### config.mk
export PLATFORM = ihp-sg13g2
export DESIGN_NAME = atm_keypad_entry
export DESIGN_NICKNAME = d
export VERILOG_FILES = /design/src/rtl/atm_keypad_entry.sv
export SDC_FILE = /design/constraint.sdc
export NUM_CORES = 1
export LEC_CHECK = 0
export ABC_AREA = 1
export BUFFER_PORTS_ARGS = -buffer_cell sg13g2_buf_2
export CORE_UTILIZATION = 50
export CTS_CLUSTER_SIZE = 5
export DETAILED_ROUTE_END_ITERATION = 12
export GPL_ROUTABILITY_DRIVEN = 0
export PLACE_DENSITY_LB_ADDON = 0.12
export SLEW_MARGIN = 10
export SYNTH_ARGS = -nofsm -noshare
export SYNTH_HDL_FRONTEND = slang
export SYNTH_SLANG_ARGS = --single-unit
### constraint.sdc
create_clock -name Clock -period 1.3 [get_ports Clock]
set_input_delay 0.26 -clock Clock [delete_from_list [all_inputs] [get_ports Clock]]
set_output_delay 0.26 -clock Clock [all_outputs]
set_load 0.05 [all_outputs]
### src/rtl/atm_keypad_entry.sv
// ATM keypad front end: turns raw key strobes into one-cycle ATM commands and
// assembles the PIN and withdrawal amount, with card-pull and inactivity eject.
module atm_keypad_entry #(
  parameter int unsigned TIMEOUT_CYCLES = 255
) (
  input  logic       Clock,
  input  logic       Clear,
  input  logic       CardIn,
  input  logic       ErrPass,
  input  logic       KeyStrobe,
  input  logic [3:0] KeyCode,
  output logic [3:0] Password,
  output logic [4:0] Value,
  output logic       Submit,
  output logic       ShowBalance,
  output logic       Withdraw,
  output logic       Eject,
  output logic       EntryErr,
  output logic [1:0] EntryState
);

  localparam int unsigned TCNT_W = 8;
  localparam int unsigned ACC_W  = 7;

  localparam logic [3:0] KEY_ENTER    = 4'hA;
  localparam logic [3:0] KEY_CANCEL   = 4'hB;
  localparam logic [3:0] KEY_BALANCE  = 4'hC;
  localparam logic [3:0] KEY_WITHDRAW = 4'hD;
  localparam logic [3:0] KEY_EJECT    = 4'hE;

  typedef enum logic [1:0] {NOCARD = 2'd0, PIN = 2'd1, MENU = 2'd2, AMT = 2'd3} state_t;

  state_t              state;
  logic                sync1, sync2, sync3;
  logic [3:0]          pin_buf;
  logic                pin_have;
  logic [ACC_W-1:0]    acc;
  logic [1:0]          cnt;
  logic [TCNT_W-1:0]   tcnt;
  logic                key_evt;
  logic                is_digit;
  logic                timed_out;

  assign key_evt    = sync2 & ~sync3;
  assign is_digit   = (KeyCode < 4'd10);
  assign timed_out  = (state != NOCARD) && (tcnt == TCNT_W'(TIMEOUT_CYCLES - 1));
  assign EntryState = state;

  // Strobe synchroniser plus edge-detect flop
  always_ff @(posedge Clock) begin
    if (Clear) begin
      sync1 <= 1'b0;
      sync2 <= 1'b0;
      sync3 <= 1'b0;
    end else begin
      sync1 <= KeyStrobe;
      sync2 <= sync1;
      sync3 <= sync2;
    end
  end

  always_ff @(posedge Clock) begin
    if (Clear) begin
      state       <= NOCARD;
      pin_buf     <= '0;
      pin_have    <= 1'b0;
      acc         <= '0;
      cnt         <= '0;
      tcnt        <= '0;
      Password    <= '0;
      Value       <= '0;
      Submit      <= 1'b0;
      ShowBalance <= 1'b0;
      Withdraw    <= 1'b0;
      Eject       <= 1'b0;
      EntryErr    <= 1'b0;
    end else begin
      Submit      <= 1'b0;
      ShowBalance <= 1'b0;
      Withdraw    <= 1'b0;
      Eject       <= 1'b0;
      EntryErr    <= 1'b0;
      // Idle count; every state change below also zeroes it
      tcnt <= (state == NOCARD) ? '0 : tcnt + TCNT_W'(1);
      if (key_evt) tcnt <= '0;

      if (state != NOCARD && !CardIn) begin
        state    <= NOCARD;
        pin_buf  <= '0;
        pin_have <= 1'b0;
        acc      <= '0;
        cnt      <= '0;
        tcnt     <= '0;
      end else if (timed_out) begin
        Eject <= 1'b1;
        state <= NOCARD;
        tcnt  <= '0;
      end else if (state == MENU && ErrPass) begin
        state    <= PIN;
        pin_have <= 1'b0;
        tcnt     <= '0;
      end else begin
        case (state)
          NOCARD: if (CardIn) begin
            state    <= PIN;
            pin_buf  <= '0;
            pin_have <= 1'b0;
            tcnt     <= '0;
          end
          PIN: if (key_evt) begin
            if (is_digit) begin
              pin_buf  <= KeyCode;
              pin_have <= 1'b1;
            end else if (KeyCode == KEY_ENTER) begin
              if (pin_have) begin
                Password <= pin_buf;
                Submit   <= 1'b1;
                state    <= MENU;
              end else begin
                EntryErr <= 1'b1;
              end
            end else if (KeyCode == KEY_CANCEL) begin
              pin_have <= 1'b0;
            end else if (KeyCode == KEY_EJECT) begin
              Eject <= 1'b1;
              state <= NOCARD;
            end
          end
          MENU: if (key_evt) begin
            if (KeyCode == KEY_BALANCE) begin
              ShowBalance <= 1'b1;
            end else if (KeyCode == KEY_WITHDRAW) begin
              state <= AMT;
              acc   <= '0;
              cnt   <= '0;
            end else if (KeyCode == KEY_EJECT) begin
              Eject <= 1'b1;
              state <= NOCARD;
            end
          end
          AMT: if (key_evt) begin
            if (is_digit) begin
              if (cnt < 2'd2) begin
                acc <= ACC_W'(acc * ACC_W'(10) + ACC_W'(KeyCode));
                cnt <= cnt + 2'd1;
              end else begin
                EntryErr <= 1'b1;
              end
            end else if (KeyCode == KEY_ENTER) begin
              if (cnt == 2'd0 || acc > ACC_W'(31)) begin
                EntryErr <= 1'b1;
                acc      <= '0;
                cnt      <= '0;
              end else begin
                Value    <= acc[4:0];
                Withdraw <= 1'b1;
                state    <= MENU;
              end
            end else if (KeyCode == KEY_CANCEL) begin
              state <= MENU;
            end else if (KeyCode == KEY_EJECT) begin
              Eject <= 1'b1;
              state <= NOCARD;
            end
          end
          default: state <= NOCARD;
        endcase
      end
    end
  end

endmodule

==> results of run 1 <==
-- state kept, by name, summed over array words and instances, names as in the netlist --
signal	flops
Value	5
EntryErr	1
Eject	1
pin_buf	4
tcnt	8
acc	7
Password	4
Submit	1
cnt	2
ShowBalance	1
sync2	1
sync1	1
pin_have	1
Withdraw	1
EntryState	2
sync3	1
-- cells in the mapped netlist --
master	n
xnor2_1	4
nor2_1	32
nand2_2	4
dfrbpq_1	41
inv_2	1
a21o_1	1
inv_4	1
and3_1	2
nand2b_1	8
a22oi_1	1
inv_1	38
nor3_2	2
tiehi	1
nand2_1	44
a21oi_1	33
nand2b_2	1
a221oi_1	1
buf_4	1
nand4_1	2
nor2b_1	7
xor2_1	6
nor3_1	13
nor4_1	4
o21ai_1	19
nor2_2	5
buf_1	2
nand3b_1	1
nand3_1	14
-- how the worst max path moves through the flow --
| stage | endpoint | slack, ns | cells after the start |
|---|---|---|---|
| after floorplan | Value[0] | 0.03 | 12 |
| final | Password[1] | 0.08 | 12 |
| after global routing | Password[1] | -0.04 | 12 |
| after global placement | acc[4] | -0.05 | 9 |
| after CTS | acc[3] | 0.02 | 12 |
| after detailed placement | acc[3] | -0.05 | 9 |
-- what timing repair did --
item                       CTS  global route
hold buffers                 0             0
setup buffers                0             4
setup endpoints to repair    2            21
gates resized for setup      2            11
-- power groups by stage --
stage	Sequential, mW	Combinational (mW)	Clock, mW
finish	1.85	0.479	0.555
global route	1.86	0.546	0.631
CTS	1.85	0.451	0.581
detailed placement	1.88	0.448	0
global placement	1.87	0.452	0
floorplan	1.89	0.281	0
-- worst register-to-register path, stage by stage, from the launching register on --
cell and delay (ns):
dfrbpq_2 0.20, buf_1 0.08, nor2_2 0.10, nor3_2 0.06
nand2_2 0.04, nand2_2 0.05, inv_2 0.05, nand2b_2 0.05
nor2_2 0.07, buf_1 0.09, nand2_2 0.11, o21ai_1 0.13
a21oi_1 0.06
-- per-stage QoR --
step	worst slack [ns]	TNS, ns	instances
6_report	0.0832	0	410
4_1_cts	0.0188	0	406
3_5_place_dp	-0.0524	-0.180	390
2_1_floorplan	0.0339	0	329
3_3_place_gp	-0.0461	-0.246	390
5_1_grt	-0.0446	-0.0676	410
-- logic make-up (layout without fill, tap and decap cells) --
family / Yosys count / in the layout
AND/OR/NAND/NOR: 139 / 139
AO/OA/AOI/OAI: 55 / 55
buffers and inverters: 43 / 124
flip-flops: 41 / 41
XOR/XNOR: 10 / 10
other: 1 / 41
-- cells in the final DEF, fill, tap and decap left out, types with 6 or more instances in the layout --
| cell type | instances |
|---|---|
| buf_1 | 38 |
| nand2b_1 | 7 |
| buf_2 | 27 |
| nand3_1 | 14 |
| nor3_1 | 12 |
| dfrbpq_1 | 39 |
| nand2_1 | 39 |
| buf_4 | 9 |
| o21ai_1 | 19 |
| nand2_2 | 9 |
| a21oi_1 | 33 |
| nor2b_1 | 6 |
| xor2_1 | 6 |
| inv_1 | 44 |
| tiehi | 41 |
| nor2_1 | 32 |
-- cell type report --
type	instances	area [um2]
Timing Repair Buffer	68	591
Multi-Input combinational cell	204	1880
Clock buffer	9	131
Fill cell	427	2670
Tie cell	41	298
Inverter	40	227
Clock inverter	7	38.1
Sequential cell	41	2010
-- routing by layer --
layer   part of all wire  vias to the layer above  wire length [um]
Metal5            0.0017                        -                12
Metal3              0.42                       34              2970
Metal4             0.028                        2               196
Metal1                 -                     1168                 -
Metal2              0.55                      868              3890
==> results by group, run 1 <==
Worst setup path
  • Reg2reg start: EntryState[0]
  • Critical Path Start Type: flip-flop
  • Reg2Reg Capture Point: Password[1]
  • Worst path max stage delay: 0.20 ns
  • Required time worst endpoint: 1.40 ns
  • Reg2reg path depth: 12
  • Setup crit start: EntryState[0]
  • CP Max Fanout: 8
  • CP top delay family: simple AND/OR/NAND/NOR gates
  • Worst setup EP type: flip-flop
  • Setup Crit Path Kind: flip-flop to flip-flop
  • CP max stage cell: dfrbpq_2
  • Worst R2R Setup Slack: ~0.083 ns
  • Critical path, cell by cell: buf_1 -> nor2_2 -> nor3_2 -> nand2_2 -> nand2_2 -> inv_2 -> nand2b_2 -> nor2_2 -> buf_1 -> nand2_2 -> o21ai_1 -> a21oi_1
  • Worst Path Buf+Inv: 3
  • Arrival time worst endpoint: 1.32 ns
  • CP most frequent cell: nand2_2

Floorplan
  • Chip Height: between 100 and 150 um
  • Starting Density: 0.523
  • IO Count: 25
  • # Taps: 0
  • Core area: about 7800 um2
  • Die X-Extent: about 130 um
  • Row count: 23
  • Die area: 15800 um2

Yosys
  • Post-Syn Instances: a little under 300
  • Post-Synthesis Cell Area: 4110 um2
  • Top post-synthesis cells by area: dfrbpq_1 49%, nand2_1 7.8%, a21oi_1 7.3%
  • Yosys cell types: 28
  • Synth top area share: 0.489
  • Leading area contributor after synthesis: dfrbpq_1
  • Compound-Gate Fraction of Synth Area: 0.124
  • Syn_area_per_cell: 14.2 um2
  • #FFs+latches synth: 41
  • Yosys warning total: 1
  • Register area share after synthesis: 0.489
  • Xor/xnor share of the synthesized area: 0.0354
  • Main combinational cell family by area after synthesis: simple AND/OR/NAND/NOR gates
  • Post-synthesis mux area share: 0
  • Simple-Gate Fraction of Synth Area: 0.288

Pwr
  • Switching Share: 0.216
  • Peak supply drop: 0.00394 V
  • Clock share of power: 0.192
  • Sw power: 0.624 mW
  • Internal Pwr Total: ~2.3 mW
  • Power, Total: between 2 and 3 mW
  • Leak pwr: ~190 nW
  • Combinational Power Share: 0.166
  • Seq pwr share: 0.642
  • Cell area power density: 558 nW/um2

Detailed routing
  • Via count: roughly 2100
  • Detail Route Antenna Nets: 0
  • Avg WL per Cell: 17.2 um
  • Post-route DRC: 0
  • Iter 0 DRT Violations: about 130
  • Drt total wl: 7070 um
  • First-pass DRT Iterations: 4
  • Vias per Instance: 5.05

Layout
  • Final Core Density: 0.660
  • Antenna fix cells: 0
  • Syn-to-layout area delta: 26.1%
  • Share of layout cells above drive strength 1: 0.159
  • Final instance area: 5180 um2
  • Fin nets: 414

CTS
  • CTS clk-pin slew, worst paths: 0.04 ns
  • H-Tree Depth: 3
  • Root buf cell: buf_4
  • Clock tree buffer depth: 2
  • Skew-Pair Late Insertion Delay: between 0.2 and 0.25 ns
  • Number of buffers created by CTS: 9
  • TritonCTS clock tree: done
  • CTS sink count: 41

Timing
  • Tmin final: 1.22 ns
  • Max-slew headroom: 0.903
  • Final Skew: 0.00336 ns
  • Max-fanout violation count: 0
  • Worst hold margin: 0.182 ns
  • Fin. Hold Viols: 0
  • F_max: 822 MHz
  • Final period util: 0.936
  • Tightest Pin Transition: 0.244 ns
  • Final setup fails: 0
  • Pins Over Slew Limit: 0

Worst hold path
  • Hold crit path type: input port to flip-flop
  • Hold EP: sync1
  • Hold path cells: 2
  • Hold wc startpoint: KeyStrobe

GRT
  • First-pass GRT wire length: 11500 um
  • Largest net degree at the start of global routing: 9
  • Initial antenna violation count: 0
  • Number of global-route vias before repair: 2075
  • Global route overflow: 0
  • Grt peak-use layer: Metal2
  • Total GRT Usage: 0.0649
  • Metal2 GRT Util: 0.164
  • Metal4 Use GR: 0.00211
  • Metal3 Use GR: 0.102

Run status
  • Outcome: completed

Place
  • PortBufs: 24
  • Dpl cell area: 4920 um2
  • Final HPWL DP: 5570 um

Job
  • Max-Cap Viols: 0
(Power assumes the default switching activity.)
==> run 2, diff against run 1 <==
CORE_ASPECT_RATIO = 2   (was unset)
==> run 2 against run 1 <==
Effect of this change:
- cell count rose by 3.7%
- largest cell class unchanged
- routed wire length is 10% higher
- die area up 2.4%
- clock power is 2% higher
- critical path depth down 2
- first-iteration DRC count grew 5.5%
- via count increased by 6.5%
- sequential share of layout area shrank 0.68 points
- total power grew 2.1%
- utilization rose by 0.69 points
==> results by group, run 2 (synthesized netlist as in run 1, its figures left out) <==
Floorplan
  • Chip Height: 163 um (+30%)
  • IO Count: 25 (unchanged)
  • Starting Density: 0.520 (-0.00384)
  • Row count: 33 (+43%)
  • Die X-Extent: 99.1 um (-21%)
  • Die area: 16200 um2 (+2.4%)
  • # Taps: 0 (unchanged)
  • Core area: 7900 um2 (+0.74%)

Detailed routing
  • Avg WL per Cell: 18.3 um (+6.2%)
  • Metal4 wire length: 612 um (+210%)
  • First-pass DRT Iterations: 4 (unchanged)
  • Wl on Metal2: 4730 um (+22%)
  • Top sig layer: Metal5
  • Iter 0 DRT Violations: 135 (+5.5%)
  • Vias per Instance: 5.19 (+2.7%)
  • Metal3 wire length: 2420 um (-19%)
  • Post-route DRC: 0 (unchanged)
  • Drt total wl: 7780 um (+10%)
  • Detail Route Antenna Nets: 0 (unchanged)
  • Via count: 2206 (+6.5%)

GRT
  • Total GRT Usage: 0.0733 (+0.00831)
  • First-pass GRT wire length: 12600 um (+9.0%)
  • Number of global-route vias before repair: 2097 (+1.1%)
  • Global route overflow: 0 (unchanged)
  • Initial antenna violation count: 0 (unchanged)
  • Largest net degree at the start of global routing: 9 (unchanged)

Layout
  • Largest Register: tcnt
  • Final Core Density: 0.667 (+0.00686)
  • Most frequent cells in the layout: 53 x buf_1, 44 x inv_1, 41 x tiehi, 41 x nand2_1, 39 x dfrbpq_1
  • Non-filler cells, final: 425 (+3.7%)
  • Syn-to-layout area delta: 28.4%
  • Largest register FFs: 8 (unchanged)
  • Fin nets: 429 (+3.6%)
  • Antenna fix cells: 0 (unchanged)
  • Top flop regs: tcnt x8, acc x7, Value x5
  • Most common cell after layout, fill and taps aside: buf_1
  • Share of layout cells above drive strength 1: 0.148 (-0.0103)

Pwr
  • Peak supply drop: 0.00435 V (+11%)
  • Clock share of power: 0.191 (about the same)
  • Seq pwr share: 0.632 (-0.010)
  • Internal Pwr Total: 2.28 mW (+0.94%)
  • Cell area power density: 559 nW/um2 (+0.28%)
  • Leak pwr: 181 nW (-2.4%)
  • Switching Share: 0.225 (+0.00873)
  • Sw power: 0.663 mW (+6.2%)
  • Combinational Power Share: 0.177 (+0.011)

Timing
  • Final period util: 0.929 (-0.00672)
  • Tightest Pin Transition: 0.272 ns (+0.0281 ns)
  • F_max: 828 MHz (+0.72%)
  • Tmin final: 1.21 ns (-0.00873 ns)
  • Final setup fails: 0 (unchanged)
  • Fin. Hold Viols: 0 (unchanged)
  • Pins Over Slew Limit: 0 (unchanged)
  • Max-fanout violation count: 0 (unchanged)
  • Final Skew: 0.00438 ns (+0.00102 ns)
  • Max-slew headroom: 0.892 (-0.0112)

Worst setup path
  • Worst setup EP type: flip-flop
  • Worst R2R Setup Slack: 0.09 ns (about the same)
  • CP Max Fanout: 6 (-2)
  • Required time worst endpoint: 1.41 ns (about the same)
  • Reg2Reg Capture Point: EntryState[1]
  • Reg2reg path depth: 10 (-2)
  • Arrival time worst endpoint: 1.32 ns (about the same)
  • Critical Path Start Type: flip-flop
  • Reg2reg start: EntryState[0]
  • Setup crit start: EntryState[0]
  • Worst setup endpoint: EntryState[1]
  • Setup Crit Path Kind: flip-flop to flip-flop

CTS
  • Skew-Pair Late Insertion Delay: 0.23 ns (about the same)
  • Root buf cell: buf_4
  • CTS sink count: 41 (unchanged)
  • Cts hold-fix bufs: 0 (unchanged)
  • Number of buffers created by CTS: 9 (unchanged)
  • TritonCTS clock tree: done
  • H-Tree Depth: 3 (unchanged)
  • Clock tree buffer depth: 2 (unchanged)
  • CTS clk-pin slew, worst paths: 0.05 ns (about the same)

Run status
  • Outcome: completed

Place
  • Final HPWL DP: 6370 um (+14%)
  • Cells after DPL: 405 (+3.8%)
  • PortBufs: 24 (unchanged)

Job
  • Max-Cap Viols: 0 (unchanged)

Worst hold path
  • Hold crit path type: input port to flip-flop
==> run 2: worst max-delay path: stages, from the launching register on <==
cell and delay, ns:
dfrbpq_2 0.21, inv_1 0.09, nor2_2 0.07, inv_1 0.08, o21ai_1 0.11, nor4_1 0.13
buf_2 0.13, nand3_1 0.10, nor2b_1 0.08, a21oi_1 0.05, nor2b_1 0.05
==> run 2: how the worst min path moves through the flow <==
stage / slack (ns) / to / cells after the start / from
detailed placement: 0.26 / sync2 / 1 / sync1
finish: 0.18 / sync1 / 2 / KeyStrobe
global route: 0.14 / sync1 / 2 / KeyStrobe
floorplan: 0.24 / sync2 / 1 / sync1
CTS: 0.16 / sync1 / 2 / KeyStrobe
global placement: 0.25 / sync2 / 1 / sync1
==> run 2: what timing repair did <==
| action | 4_1_cts | 5_1_grt |
|---|---|---|
| endpoints found under the hold margin | 0 | 0 |
| resized for setup | 1 | 9 |
| setup endpoints to repair | 4 | 21 |
| setup buffers | 0 | 4 |
| pin swaps | 0 | 2 |
==> run 2: metal layers <==
| layer | GRT usage | up-vias |
|---|---|---|
| Metal3 | 0.0861 | 84 |
| Metal1 | - | 1205 |
| Metal5 | 0 | - |
| Metal2 | 0.218 | 914 |
| Metal4 | 0.00388 | 3 |
==> run 2: cell type report <==
class	instances	area, um2
Sequential cell	41	2010
Multi-Input combinational cell	204	1880
Inverter	40	227
Timing Repair Buffer	83	686
Clock buffer	9	131
Fill cell	431	2630
Clock inverter	7	38.1
Tie cell	41	298
==> run 2: through the flow <==
stage / power [mW] / area [um2] / TNS (ns) / hold WS [ns] / worst slack, ns
2_1_floorplan: 2.18 / 4400 / 0 / 0.243 / 0.0339
3_3_place_gp: 2.36 / 5020 / -0.157 / 0.251 / -0.0337
3_5_place_dp: 2.37 / 5020 / -0.243 / 0.257 / -0.0398
4_1_cts: 2.94 / 5190 / 0 / 0.161 / 0.0221
5_1_grt: 3.09 / 5270 / -0.0381 / 0.139 / -0.0245
6_report: 2.95 / 5270 / 0 / 0.178 / 0.0919
==> run 2: power groups by stage <==
stage               registers [mW]  clock network, mW  logic (mW)
floorplan                     1.89                  0       0.281
global placement              1.88                  0       0.481
detailed placement            1.88                  0       0.488
CTS                           1.86              0.582       0.490
global route                  1.87              0.639       0.586
finish                        1.86              0.564       0.522
